===== src/rtl/circuit_1_pkg.sv =====
// circuit_1_pkg: shared defaults and saturating-increment helper for circuit_1
package circuit_1_pkg;

    localparam int RUN_LEN_DEF = 3;
    localparam int CNT_W_DEF   = 8;

    // Next run count for a high sample: cnt+1, clamped at lim
    function automatic int unsigned sat_inc(input int unsigned cnt, input int unsigned lim);
        return (cnt >= lim) ? lim : cnt + 1;
    endfunction

endpackage


===== src/rtl/circuit_1_edge_det.sv =====
// circuit_1_edge_det: registered edge pulse of i_a; CIRCUIT_1_BOTH_EDGES_EN selects both-edge pulses
module circuit_1_edge_det (
    input  logic i_clock,
    input  logic i_nreset,
    input  logic i_a,
    output logic o_c
);

    logic r_a_q;
    logic r_c;
    logic w_c_nxt;

`ifdef CIRCUIT_1_BOTH_EDGES_EN
    assign w_c_nxt = i_a ^ r_a_q;
`else
    assign w_c_nxt = i_a & ~r_a_q;
`endif

    // Track the previous sample and register the edge pulse; reset wins
    always_ff @(posedge i_clock) begin
        if (i_nreset) begin
            r_a_q <= 1'b0;
            r_c   <= 1'b0;
        end else begin
            r_a_q <= i_a;
            r_c   <= w_c_nxt;
        end
    end

    assign o_c = r_c;

endmodule


===== src/rtl/circuit_1.sv =====
// circuit_1: debounce level b (RUN_LEN high samples) and edge pulse c of input a; option CIRCUIT_1_BOTH_EDGES_EN
module circuit_1
    import circuit_1_pkg::*;
#(
    parameter int RUN_LEN = RUN_LEN_DEF,
    parameter int CNT_W   = CNT_W_DEF
) (
    input  logic clock,
    input  logic nReset,
    input  logic a,
    output logic b,
    output logic c
);

    logic [CNT_W-1:0] r_cnt;
    logic             r_b;
    logic [CNT_W:0]   w_cnt_inc;
    logic [CNT_W-1:0] w_cnt_nxt;
    logic             w_b_nxt;

    // One extra bit keeps cnt+1 from wrapping when cnt is at its maximum
    assign w_cnt_inc = {1'b0, r_cnt} + {{CNT_W{1'b0}}, 1'b1};
    assign w_cnt_nxt = a ? CNT_W'(sat_inc(32'(r_cnt), RUN_LEN)) : '0;
    assign w_b_nxt   = a & (w_cnt_inc >= (CNT_W+1)'(RUN_LEN));

    // Saturating run counter and qualified level; reset wins
    always_ff @(posedge clock) begin
        if (nReset) begin
            r_cnt <= '0;
            r_b   <= 1'b0;
        end else begin
            r_cnt <= w_cnt_nxt;
            r_b   <= w_b_nxt;
        end
    end

    assign b = r_b;

    circuit_1_edge_det u_edge_det (
        .i_clock  (clock),
        .i_nreset (nReset),
        .i_a      (a),
        .o_c      (c)
    );

endmodule


===== config.mk =====
export PLATFORM = asap7
export DESIGN_NAME = circuit_1
export DESIGN_NICKNAME = d
export VERILOG_FILES = /design/src/rtl/circuit_1_pkg.sv /design/src/rtl/circuit_1_edge_det.sv /design/src/rtl/circuit_1.sv
export SDC_FILE = /design/constraint.sdc
export NUM_CORES = 1
export LEC_CHECK = 0
export ABC_AREA = 1
export BUFFER_PORTS_ARGS = -buffer_cell BUFx2_ASAP7_75t_R
export CORE_AREA = 3 3 7.1 7.3
export CORNER = BC
export CTS_CLUSTER_SIZE = 25
export DETAILED_ROUTE_END_ITERATION = 10
export DIE_AREA = 0 0 10.1 10.3
export SETUP_SLACK_MARGIN = 2.0
export SLEW_MARGIN = 20
export SYNTH_ARGS = -nofsm -noshare
export SYNTH_HDL_FRONTEND = slang
export SYNTH_SLANG_ARGS = --single-unit
export TNS_END_PERCENT = 50

===== constraint.sdc =====
# times in ps, capacitances in fF
create_clock -name clock -period 140 [get_ports clock]
set_clock_uncertainty 5 [all_clocks]
set_input_delay 28 -clock clock [delete_from_list [all_inputs] [get_ports clock]]
set_output_delay 28 -clock clock [all_outputs]
set_load 5 [all_outputs]

==> results.json, run 1 <==
{
  "drive_gt1_frac": 0.364,
  "die_h_um": 10.3,
  "routedWlPerCell_um": 0.689,
  "grt_pass1_wl_um": 90,
  "post-route-period-util": 0.891,
  "dieArea_um2": 104,
  "cts_made_buffers": 3,
  "start_util": 0.301,
  "cts_tree": "built",
  "slowest_delay_ps": 37,
  "routed_wl_um": 51,
  "worstSetupPathType": "reg2out",
  "cts.path.max_buffers": 2,
  "regArea_um2": 3.21,
  "synth_seq_area_share": 0.649,
  "maxSlewViolCount": 0,
  "final_nets": 48,
  "grt_max_degree": 8,
  "rsz0062_at_grt": "no",
  "synth-seq-cells": 11,
  "tightestPinTransition_ps": 27.9,
  "setup_viol": 0,
  "worstSetupEndpointType": "output port",
  "p_leak_nw": 3.43,
  "crit_required_ps": 107,
  "final_cell_mix": "DFFHQNx1 (11), BUFx2 (7), TIELOx1 (6)",
  "hold_viol_final": 0,
  "worstPathArrival_ps": 92,
  "final.min_clock_period_ps": 125,
  "synthCells": 30,
  "global_route.overflow_total": 0,
  "fin_hold_ws_ps": 3.58,
  "clkTransAtPathRegs_ps": 15,
  "crit_chain": "INVx1 -> BUFx2",
  "crit_fanout": 1,
  "fin_area_um2": 6.87,
  "portBuffers": 4,
  "yosysWarnings": 1,
  "post-cts-setup-buffer-count": 0,
  "areaGrowthSynthToFinish_pct": 38.9,
  "clock_sink_count": 11,
  "grt_usage": 0.00850,
  "relSlewSlack": 0.913,
  "outcome": "finished, final reports clean",
  "die_w_um": 10.1,
  "post-dp-hpwl_um": 45.3,
  "multi_input_area_um2": 1.50,
  "placementRows": 15,
  "hp-class": "in2reg",
  "ios": 5,
  "worstSkewPairLatency_ps": 30,
  "worst_setup_path_start_kind": "flop",
  "cts_max_level": 1,
  "root_buffer": "BUFx2",
  "post_dp_cell_area_um2": 6.42,
  "synth_area_um2": 4.94,
  "drc": 0,
  "cap_violations": 0,
  "powerDensity_mw_per_mm2": 37600,
  "via_count": 232,
  "antenna_cells": 0,
  "critPathTopFamily": "flip-flops",
  "drt_iter0_markers": 0,
  "firstDrtPassIters": 1,
  "post-route-util": 0.419,
  "cts.repair.resized": 0,
  "ant_nets": 0,
  "synth.avg_cell_area_um2": 0.165,
  "synth_cell_types": 12,
  "place.gp.congestion": 0.430,
  "ctsHoldBuffers": 0,
  "timing.fmax_ghz": 8.01,
  "fillers": 87,
  "crit_buf_inv": 2,
  "vias_per_cell": 3.14,
  "fin_tns_setup_ps": 0,
  "final_common_cell": "DFFHQNx1",
  "core_area_um2": 16.4,
  "cpMaxStageDelayCell": "DFFHQNx1",
  "grt_pass1_vias": 226,
  "vdd_drop_max_uv": 10100
}
==> path summary, 6_finish.rpt <==
kind,startpoint,end,slack [ps],depth (start not counted)
max reg2reg,r_cnt[1],b,27,5
min,a,u_edge_det.o_c,4,2
max,b,b,15,2
min reg2reg,u_edge_det.r_a_q,u_edge_det.o_c,29,1
==> cell type report <==
class | instances | area share
Timing Repair Buffer | 5 | 0.0552
Clock buffer | 4 | 0.0658
Tie cell | 6 | 0.0382
Sequential cell | 11 | 0.467
Multi-Input combinational cell | 14 | 0.219
Inverter | 4 | 0.0276
Tap cell | 30 | 0.127
==> where the power goes <==
part / internal, W / leakage (nW) / total, W / switching (W)
clock network: 0.0000766 / 0.359 / 0.000118 / 0.0000416
logic: 0.00000677 / 1.37 / 0.0000161 / 0.00000929
registers: 0.000121 / 1.70 / 0.000124 / 0.00000325
==> flip-flops by register name, summed over array words and instances (netlist names) <==
name              count
b                     1
r_cnt                 8
u_edge_det.o_c        1
u_edge_det.r_a_q      1
==> synthesized netlist by cell type <==
master,count,area share
AND2x2,1,0.018
AND3x1,1,0.018
DFFHQNx1,11,0.65
INVx1,3,0.027
INVx2,1,0.012
NAND2x1,4,0.071
NAND2x2,1,0.029
NOR2x1,2,0.035
NOR2x2,3,0.088
OA21x2,1,0.021
OAI21x1,1,0.024
TIELOx1,1,0.0088
==> through the flow <==
| step | instances | worst slack (ps) | power [W] |
|---|---|---|---|
| floorplan | 35 | 18.1 | 0.000139 |
| detailed placement | 70 | 23.1 | 0.000144 |
| global placement | 70 | 22.6 | 0.000144 |
| global route | 74 | 10.5 | 0.000267 |
| CTS | 74 | 13.8 | 0.000260 |
| finish | 74 | 15.2 | 0.000258 |
==> cell families after synthesis <==
group           share of synthesized area
flops                               0.649
compound gates                     0.0442
buf+inv                            0.0383
simple gates                        0.260
other cells                       0.00885
==> routing by layer <==
layer	wire length, um	up-vias	GRT usage
M7	0	-	0
M5	5	0	0.00646
M2	17	106	0.0114
M4	8	8	0.0141
M6	0	0	0
M3	20	9	0.0119
M1	-	109	-
Note: power is estimated with default switching activity, not from simulation.
==> run 2, diff against run 1 <==
--- a/config.mk
+++ b/config.mk
@@ -5,10 +5,10 @@
 export SDC_FILE = /design/constraint.sdc
 export NUM_CORES = 1
 export LEC_CHECK = 0
-export ABC_AREA = 1
 export BUFFER_PORTS_ARGS = -buffer_cell BUFx2_ASAP7_75t_R
 export CORE_AREA = 3 3 7.1 7.3
 export CORNER = BC
+export CTS_CLUSTER_DIAMETER = 25
 export CTS_CLUSTER_SIZE = 25
 export DETAILED_ROUTE_END_ITERATION = 10
 export DIE_AREA = 0 0 10.1 10.3
==> run 2 against run 1 <==
Cell area down 11%; worst hold slack better by 1.4 ps; worst setup slack better by 0.96 ps; power down 3.0%; sequential cell count unchanged; sequential share of layout area up 6.0 points; count of clock-buffer cells in the layout unchanged; largest power group unchanged; routed wire length down 12%; cell count down 9.5%; fmax up 0.77%; largest cell class unchanged.
==> results.json, run 2 <==
{
  "routed_wl_um": 45,
  "synth_area_um2": 4.24,
  "root_buffer": "BUFx2",
  "ctsHoldBuffers": 0,
  "die_w_um": 10.1,
  "cap_violations": 0,
  "clock_sink_count": 11,
  "worstSetupPathType": "reg2out",
  "m4_length_um": 2,
  "maxSlewViolCount": 0,
  "yosys.area.top_type": "DFFHQNx1",
  "core_area_um2": 16.4,
  "p_leak_nw": 2.77,
  "yosys-top-cells-area": "DFFHQNx1 (76%), AOI21x1 (5.5%), INVx1 (5.2%)",
  "cts.path.max_buffers": 2,
  "grt_pass1_vias": 175,
  "drive_gt1_frac": 0.270,
  "largest_reg_flops": 8,
  "crit_buf_inv": 2,
  "power.total_w": 0.000250,
  "final.min_clock_period_ps": 124,
  "min-delay-start": "a",
  "final_cell_mix": "DFFHQNx1 (11), BUFx2 (7), TIELOx1 (6)",
  "vdd_drop_max_uv": 7970,
  "min_to": "u_edge_det.o_c",
  "hold_viol_final": 0,
  "crit_fanout": 1,
  "fin_tns_setup_ps": 0,
  "post-route-util": 0.371,
  "routedWlPerCell_um": 0.672,
  "yosysTopAreaCellShare": 0.756,
  "cts_made_buffers": 3,
  "ios": 5,
  "timing.fmax_ghz": 8.08,
  "powerDensity_mw_per_mm2": 41200,
  "synth.avg_cell_area_um2": 0.177,
  "reg2reg_from": "r_cnt[6]",
  "crit_chain": "INVx1 -> BUFx2",
  "rrSetupSlack_ps": 31,
  "synth_seq_area_share": 0.756,
  "die_h_um": 10.3,
  "synth_common_cells": "DFFHQNx1 (11), INVx1 (5), AOI21x1 (2)",
  "yosysWarnings": 1,
  "areaGrowthSynthToFinish_pct": 43.3,
  "fin_hold_ws_ps": 5.01,
  "cts_tree": "built",
  "post-route-period-util": 0.885,
  "worst_setup_path_start_kind": "flop",
  "worstSkewPairLatency_ps": 30,
  "drt_iter0_markers": 0,
  "slowest_delay_ps": 37,
  "yosys_most_used_dff": "DFFHQNx1",
  "crit_required_ps": 107,
  "final_nets": 41,
  "tightestPinTransition_ps": 38.8,
  "placementRows": 15,
  "wl_m2_um": 17,
  "post-cts-setup-buffer-count": 0,
  "rsz0062_at_grt": "no",
  "antenna_cells": 0,
  "final_common_cell": "DFFHQNx1",
  "m3RoutedLength_um": 14,
  "place.gp.congestion": 0.430,
  "worstPathArrival_ps": 91,
  "cts_max_level": 1,
  "grt_max_degree": 8,
  "synthCells": 24,
  "post-dp-hpwl_um": 39.8,
  "top_register": "r_cnt",
  "worstSetupEndpointType": "output port",
  "firstDrtPassIters": 1,
  "setup_viol": 0,
  "dieArea_um2": 104,
  "yosysMostFrequentCell": "DFFHQNx1",
  "synth_cell_types": 9,
  "relSlewSlack": 0.879,
  "critPathTopFamily": "flip-flops",
  "cpMaxStageDelayCell": "DFFHQNx1",
  "outcome": "finished, final reports clean",
  "synth-seq-cells": 11,
  "grt_pass1_wl_um": 65,
  "dp_cells": 63,
  "hold_depth": 2,
  "async_reset_ff_frac": 0,
  "global_route.overflow_total": 0,
  "ant_nets": 0,
  "start_util": 0.259,
  "drc": 0,
  "ff2ff_path_depth": 3,
  "hp-class": "in2reg",
  "cts.repair.resized": 0,
  "portBuffers": 4,
  "final_cells": 67,
  "via_count": 205,
  "grt_usage": 0.00632,
  "r2r_end": "r_cnt[1]",
  "vias_per_cell": 3.06,
  "clkTransAtPathRegs_ps": 15
}
[run 2: changes by cell type in the layout (fill, tap and decap cells not counted), sizes merged]
cell / change
NOR2: -4
AOI21: +2
INV: +1
OAI21: -1
NAND2: -4
AND4: +2
AND2: -1
OA21: -1
BUF: -1
[run 2: cell families after synthesis]
kind of cell	share of synthesized area
buf+inv	0.0515
compound gates	0.0550
simple gates	0.127
other cells	0.0103
flops	0.756
[run 2: cell type report]
cell class	count	area, um^2
clock buffers	4	0.452
fillers	78	10.3
inverters	5	0.219
multi-input cells	7	0.773
flip-flops and latches	11	3.21
well taps	30	0.875
tie cells	6	0.262
repair buffers	4	0.292
[run 2: how the worst max path moves through the flow]
| stage | startpoint | end | slack [ps] | cells past startpoint |
|---|---|---|---|---|
| 4_1_cts | u_edge_det.o_c | c | 15 | 2 |
| 2_1_floorplan | r_cnt[6] | r_cnt[0] | 29 | 3 |
| 3_3_place_gp | r_cnt[5] | r_cnt[1] | 27 | 3 |
| 3_5_place_dp | r_cnt[6] | r_cnt[0] | 26 | 3 |
| 6_report | u_edge_det.o_c | c | 16 | 2 |
| 5_1_grt | u_edge_det.o_c | c | 13 | 2 |
[run 2: metrics by stage]
stage          setup WS [ps]  area (um^2)
2_1_floorplan           28.7         4.46
3_3_place_gp            26.6         5.63
3_5_place_dp            25.9         5.63
4_1_cts                 14.9         6.08
5_1_grt                 12.8         6.08
6_report                16.2         6.08
[run 2: routing by layer]
layer  vias to the layer above  share of wire  global-route usage
M7                           -              0                   0
M6                           0              0                   0
M5                           0           0.22              0.0133
M4                           7          0.044             0.00472
M3                           9           0.31             0.00624
M2                          97           0.38             0.00906
M1                          92              -                   -
[run 2: power by group]
| part | total, W | internal, W | leakage (nW) | switching, W |
|---|---|---|---|---|
| Clock | 0.000117 | 0.0000766 | 0.359 | 0.0000402 |
| Sequential | 0.000123 | 0.000121 | 1.70 | 0.00000197 |
| Combinational | 0.0000109 | 0.00000417 | 0.706 | 0.00000674 |
| Total | 0.000250 | 0.000201 | 2.77 | 0.0000490 |
==> run 3, diff against run 2 <==
--- a/config.mk
+++ b/config.mk
@@ -5,13 +5,13 @@
 export SDC_FILE = /design/constraint.sdc
 export NUM_CORES = 1
 export LEC_CHECK = 0
-export BUFFER_PORTS_ARGS = -buffer_cell BUFx2_ASAP7_75t_R
 export CORE_AREA = 3 3 7.1 7.3
 export CORNER = BC
 export CTS_CLUSTER_DIAMETER = 25
 export CTS_CLUSTER_SIZE = 25
 export DETAILED_ROUTE_END_ITERATION = 10
 export DIE_AREA = 0 0 10.1 10.3
+export DONT_BUFFER_PORTS = 1
 export SETUP_SLACK_MARGIN = 2.0
 export SLEW_MARGIN = 20
 export SYNTH_ARGS = -nofsm -noshare
==> run 3 against run 2 <==
Cell area down 2.4%; routed wire length down 2.2%; non-clock buffer count down 2; count of clock-buffer cells in the layout unchanged; cell count down 3.0%; utilization down 0.89 points; sequential cell count unchanged; critical path type unchanged; highest routed layer unchanged.
==> results.json, run 3 (synthesized netlist as in run 2, its figures left out) <==
{
  "tightestPinTransition_ps": 38.8,
  "p_leak_nw": 2.68,
  "crit_required_ps": 107,
  "outcome": "finished, final reports clean",
  "areaGrowthSynthToFinish_pct": 39.9,
  "start_util": 0.259,
  "slowest_delay_ps": 35,
  "via_count": 180,
  "worstSetupEndpointType": "output port",
  "fillers": 90,
  "worstSkewPairLatency_ps": 29,
  "multi_input_area_um2": 0.773,
  "seqPwrFrac": 0.493,
  "hold_viol_final": 0,
  "fin_tns_setup_ps": 0,
  "ant_nets": 0,
  "vdd_drop_max_uv": 10200,
  "worstPathArrival_ps": 84,
  "crit_chain": "INVx1",
  "switching_share": 0.195,
  "rsz0062_at_grt": "no",
  "fin_area_um2": 5.93,
  "post_dp_cell_area_um2": 5.34,
  "cap_violations": 0,
  "p_switching_w": 0.0000485,
  "cts.path.max_buffers": 2,
  "cpMaxStageDelayCell": "DFFHQNx1",
  "grt_usage": 0.00639,
  "crit_buf_inv": 1,
  "global_route.overflow_total": 0,
  "routedWlPerCell_um": 0.677,
  "firstDrtPassIters": 2,
  "post-dp-hpwl_um": 37.9,
  "routed_wl_um": 44,
  "final_cell_mix": "DFFHQNx1 (11), TIELOx1 (6), INVx1 (5), BUFx2 (5), AOI21x1 (2)",
  "post-route-period-util": 0.837,
  "cts.repair.resized": 0,
  "grt_pass1_wl_um": 67,
  "comb_power_share": 0.038,
  "placementRows": 15,
  "core_area_um2": 16.4,
  "final_nets": 39,
  "p_clk_frac": 0.469,
  "post-cts-setup-buffer-count": 0,
  "clock_sink_count": 11,
  "power.total_w": 0.000249,
  "top_register": "r_cnt",
  "portBuffers": 0,
  "place.gp.congestion": 0.433,
  "hp-class": "in2reg",
  "final.min_clock_period_ps": 117,
  "vias_per_cell": 2.77,
  "grt_max_degree": 8,
  "clkTransAtPathRegs_ps": 15,
  "dp_slack_ps": 26.1,
  "cts_made_buffers": 3,
  "ctsHoldBuffers": 2,
  "critPathTopFamily": "flip-flops",
  "antenna_cells": 0,
  "drt_iter0_markers": 2,
  "maxSlewViolCount": 0,
  "grt_pass1_vias": 183,
  "largest_reg_flops": 8,
  "powerDensity_mw_per_mm2": 42000,
  "worstSetupPathType": "reg2out",
  "ios": 5,
  "setup_viol": 0,
  "dieArea_um2": 104,
  "cts_max_level": 1,
  "timing.fmax_ghz": 8.53,
  "die_h_um": 10.3,
  "crit_fanout": 1,
  "relSlewSlack": 0.879,
  "cts_tree": "built",
  "root_buffer": "BUFx2",
  "fin_hold_ws_ps": 4.16,
  "setup_slack_ps": 22.8,
  "regArea_um2": 3.21,
  "drive_gt1_frac": 0.229,
  "worst_setup_path_start_kind": "flop",
  "final_common_cell": "DFFHQNx1",
  "drc": 0,
  "die_w_um": 10.1,
  "internal-power_w": 0.000201
}
## run 3: worst paths after layout
check	start	to	slack, ps	depth (start not counted)
setup / recovery	u_edge_det.o_c	c	23	1
hold / removal	a	u_edge_det.r_a_q	4	2
setup reg to reg	r_cnt[5]	r_cnt[0]	32	3
hold reg to reg	r_cnt[0]	r_cnt[1]	30	1
## run 3: layer usage
layer	up-vias	part of all wire	wire, um	global-route usage
M6	0	0	0	0
M5	0	0.14	6	0.00988
M2	79	0.36	16	0.00705
M3	10	0.34	15	0.00823
M4	3	0.11	5	0.00825
M1	88	-	-	-
M7	-	0	0	0
## run 3: through the flow
stage,util,std cells
3_3_place_gp,0.325,59
4_1_cts,0.362,65
3_5_place_dp,0.325,59
6_report,0.362,65
2_1_floorplan,-,29
5_1_grt,0.362,65
## run 3: final cells by class
class | count | share of cell area
Multi-Input combinational cell | 7 | 0.130
Sequential cell | 11 | 0.541
Clock buffer | 4 | 0.0762
Tie cell | 6 | 0.0442
Tap cell | 30 | 0.147
Timing Repair Buffer | 2 | 0.0246
Inverter | 5 | 0.0369
## run 3: power groups by stage
stage                     clock network, W  registers (W)   logic [W]
after floorplan                          0       0.000126  0.00000781
after global placement                   0       0.000126  0.00000827
after detailed placement                 0       0.000126  0.00000831
after CTS                         0.000118       0.000123  0.00000953
after global routing              0.000122       0.000123   0.0000100
final                             0.000117       0.000123  0.00000943
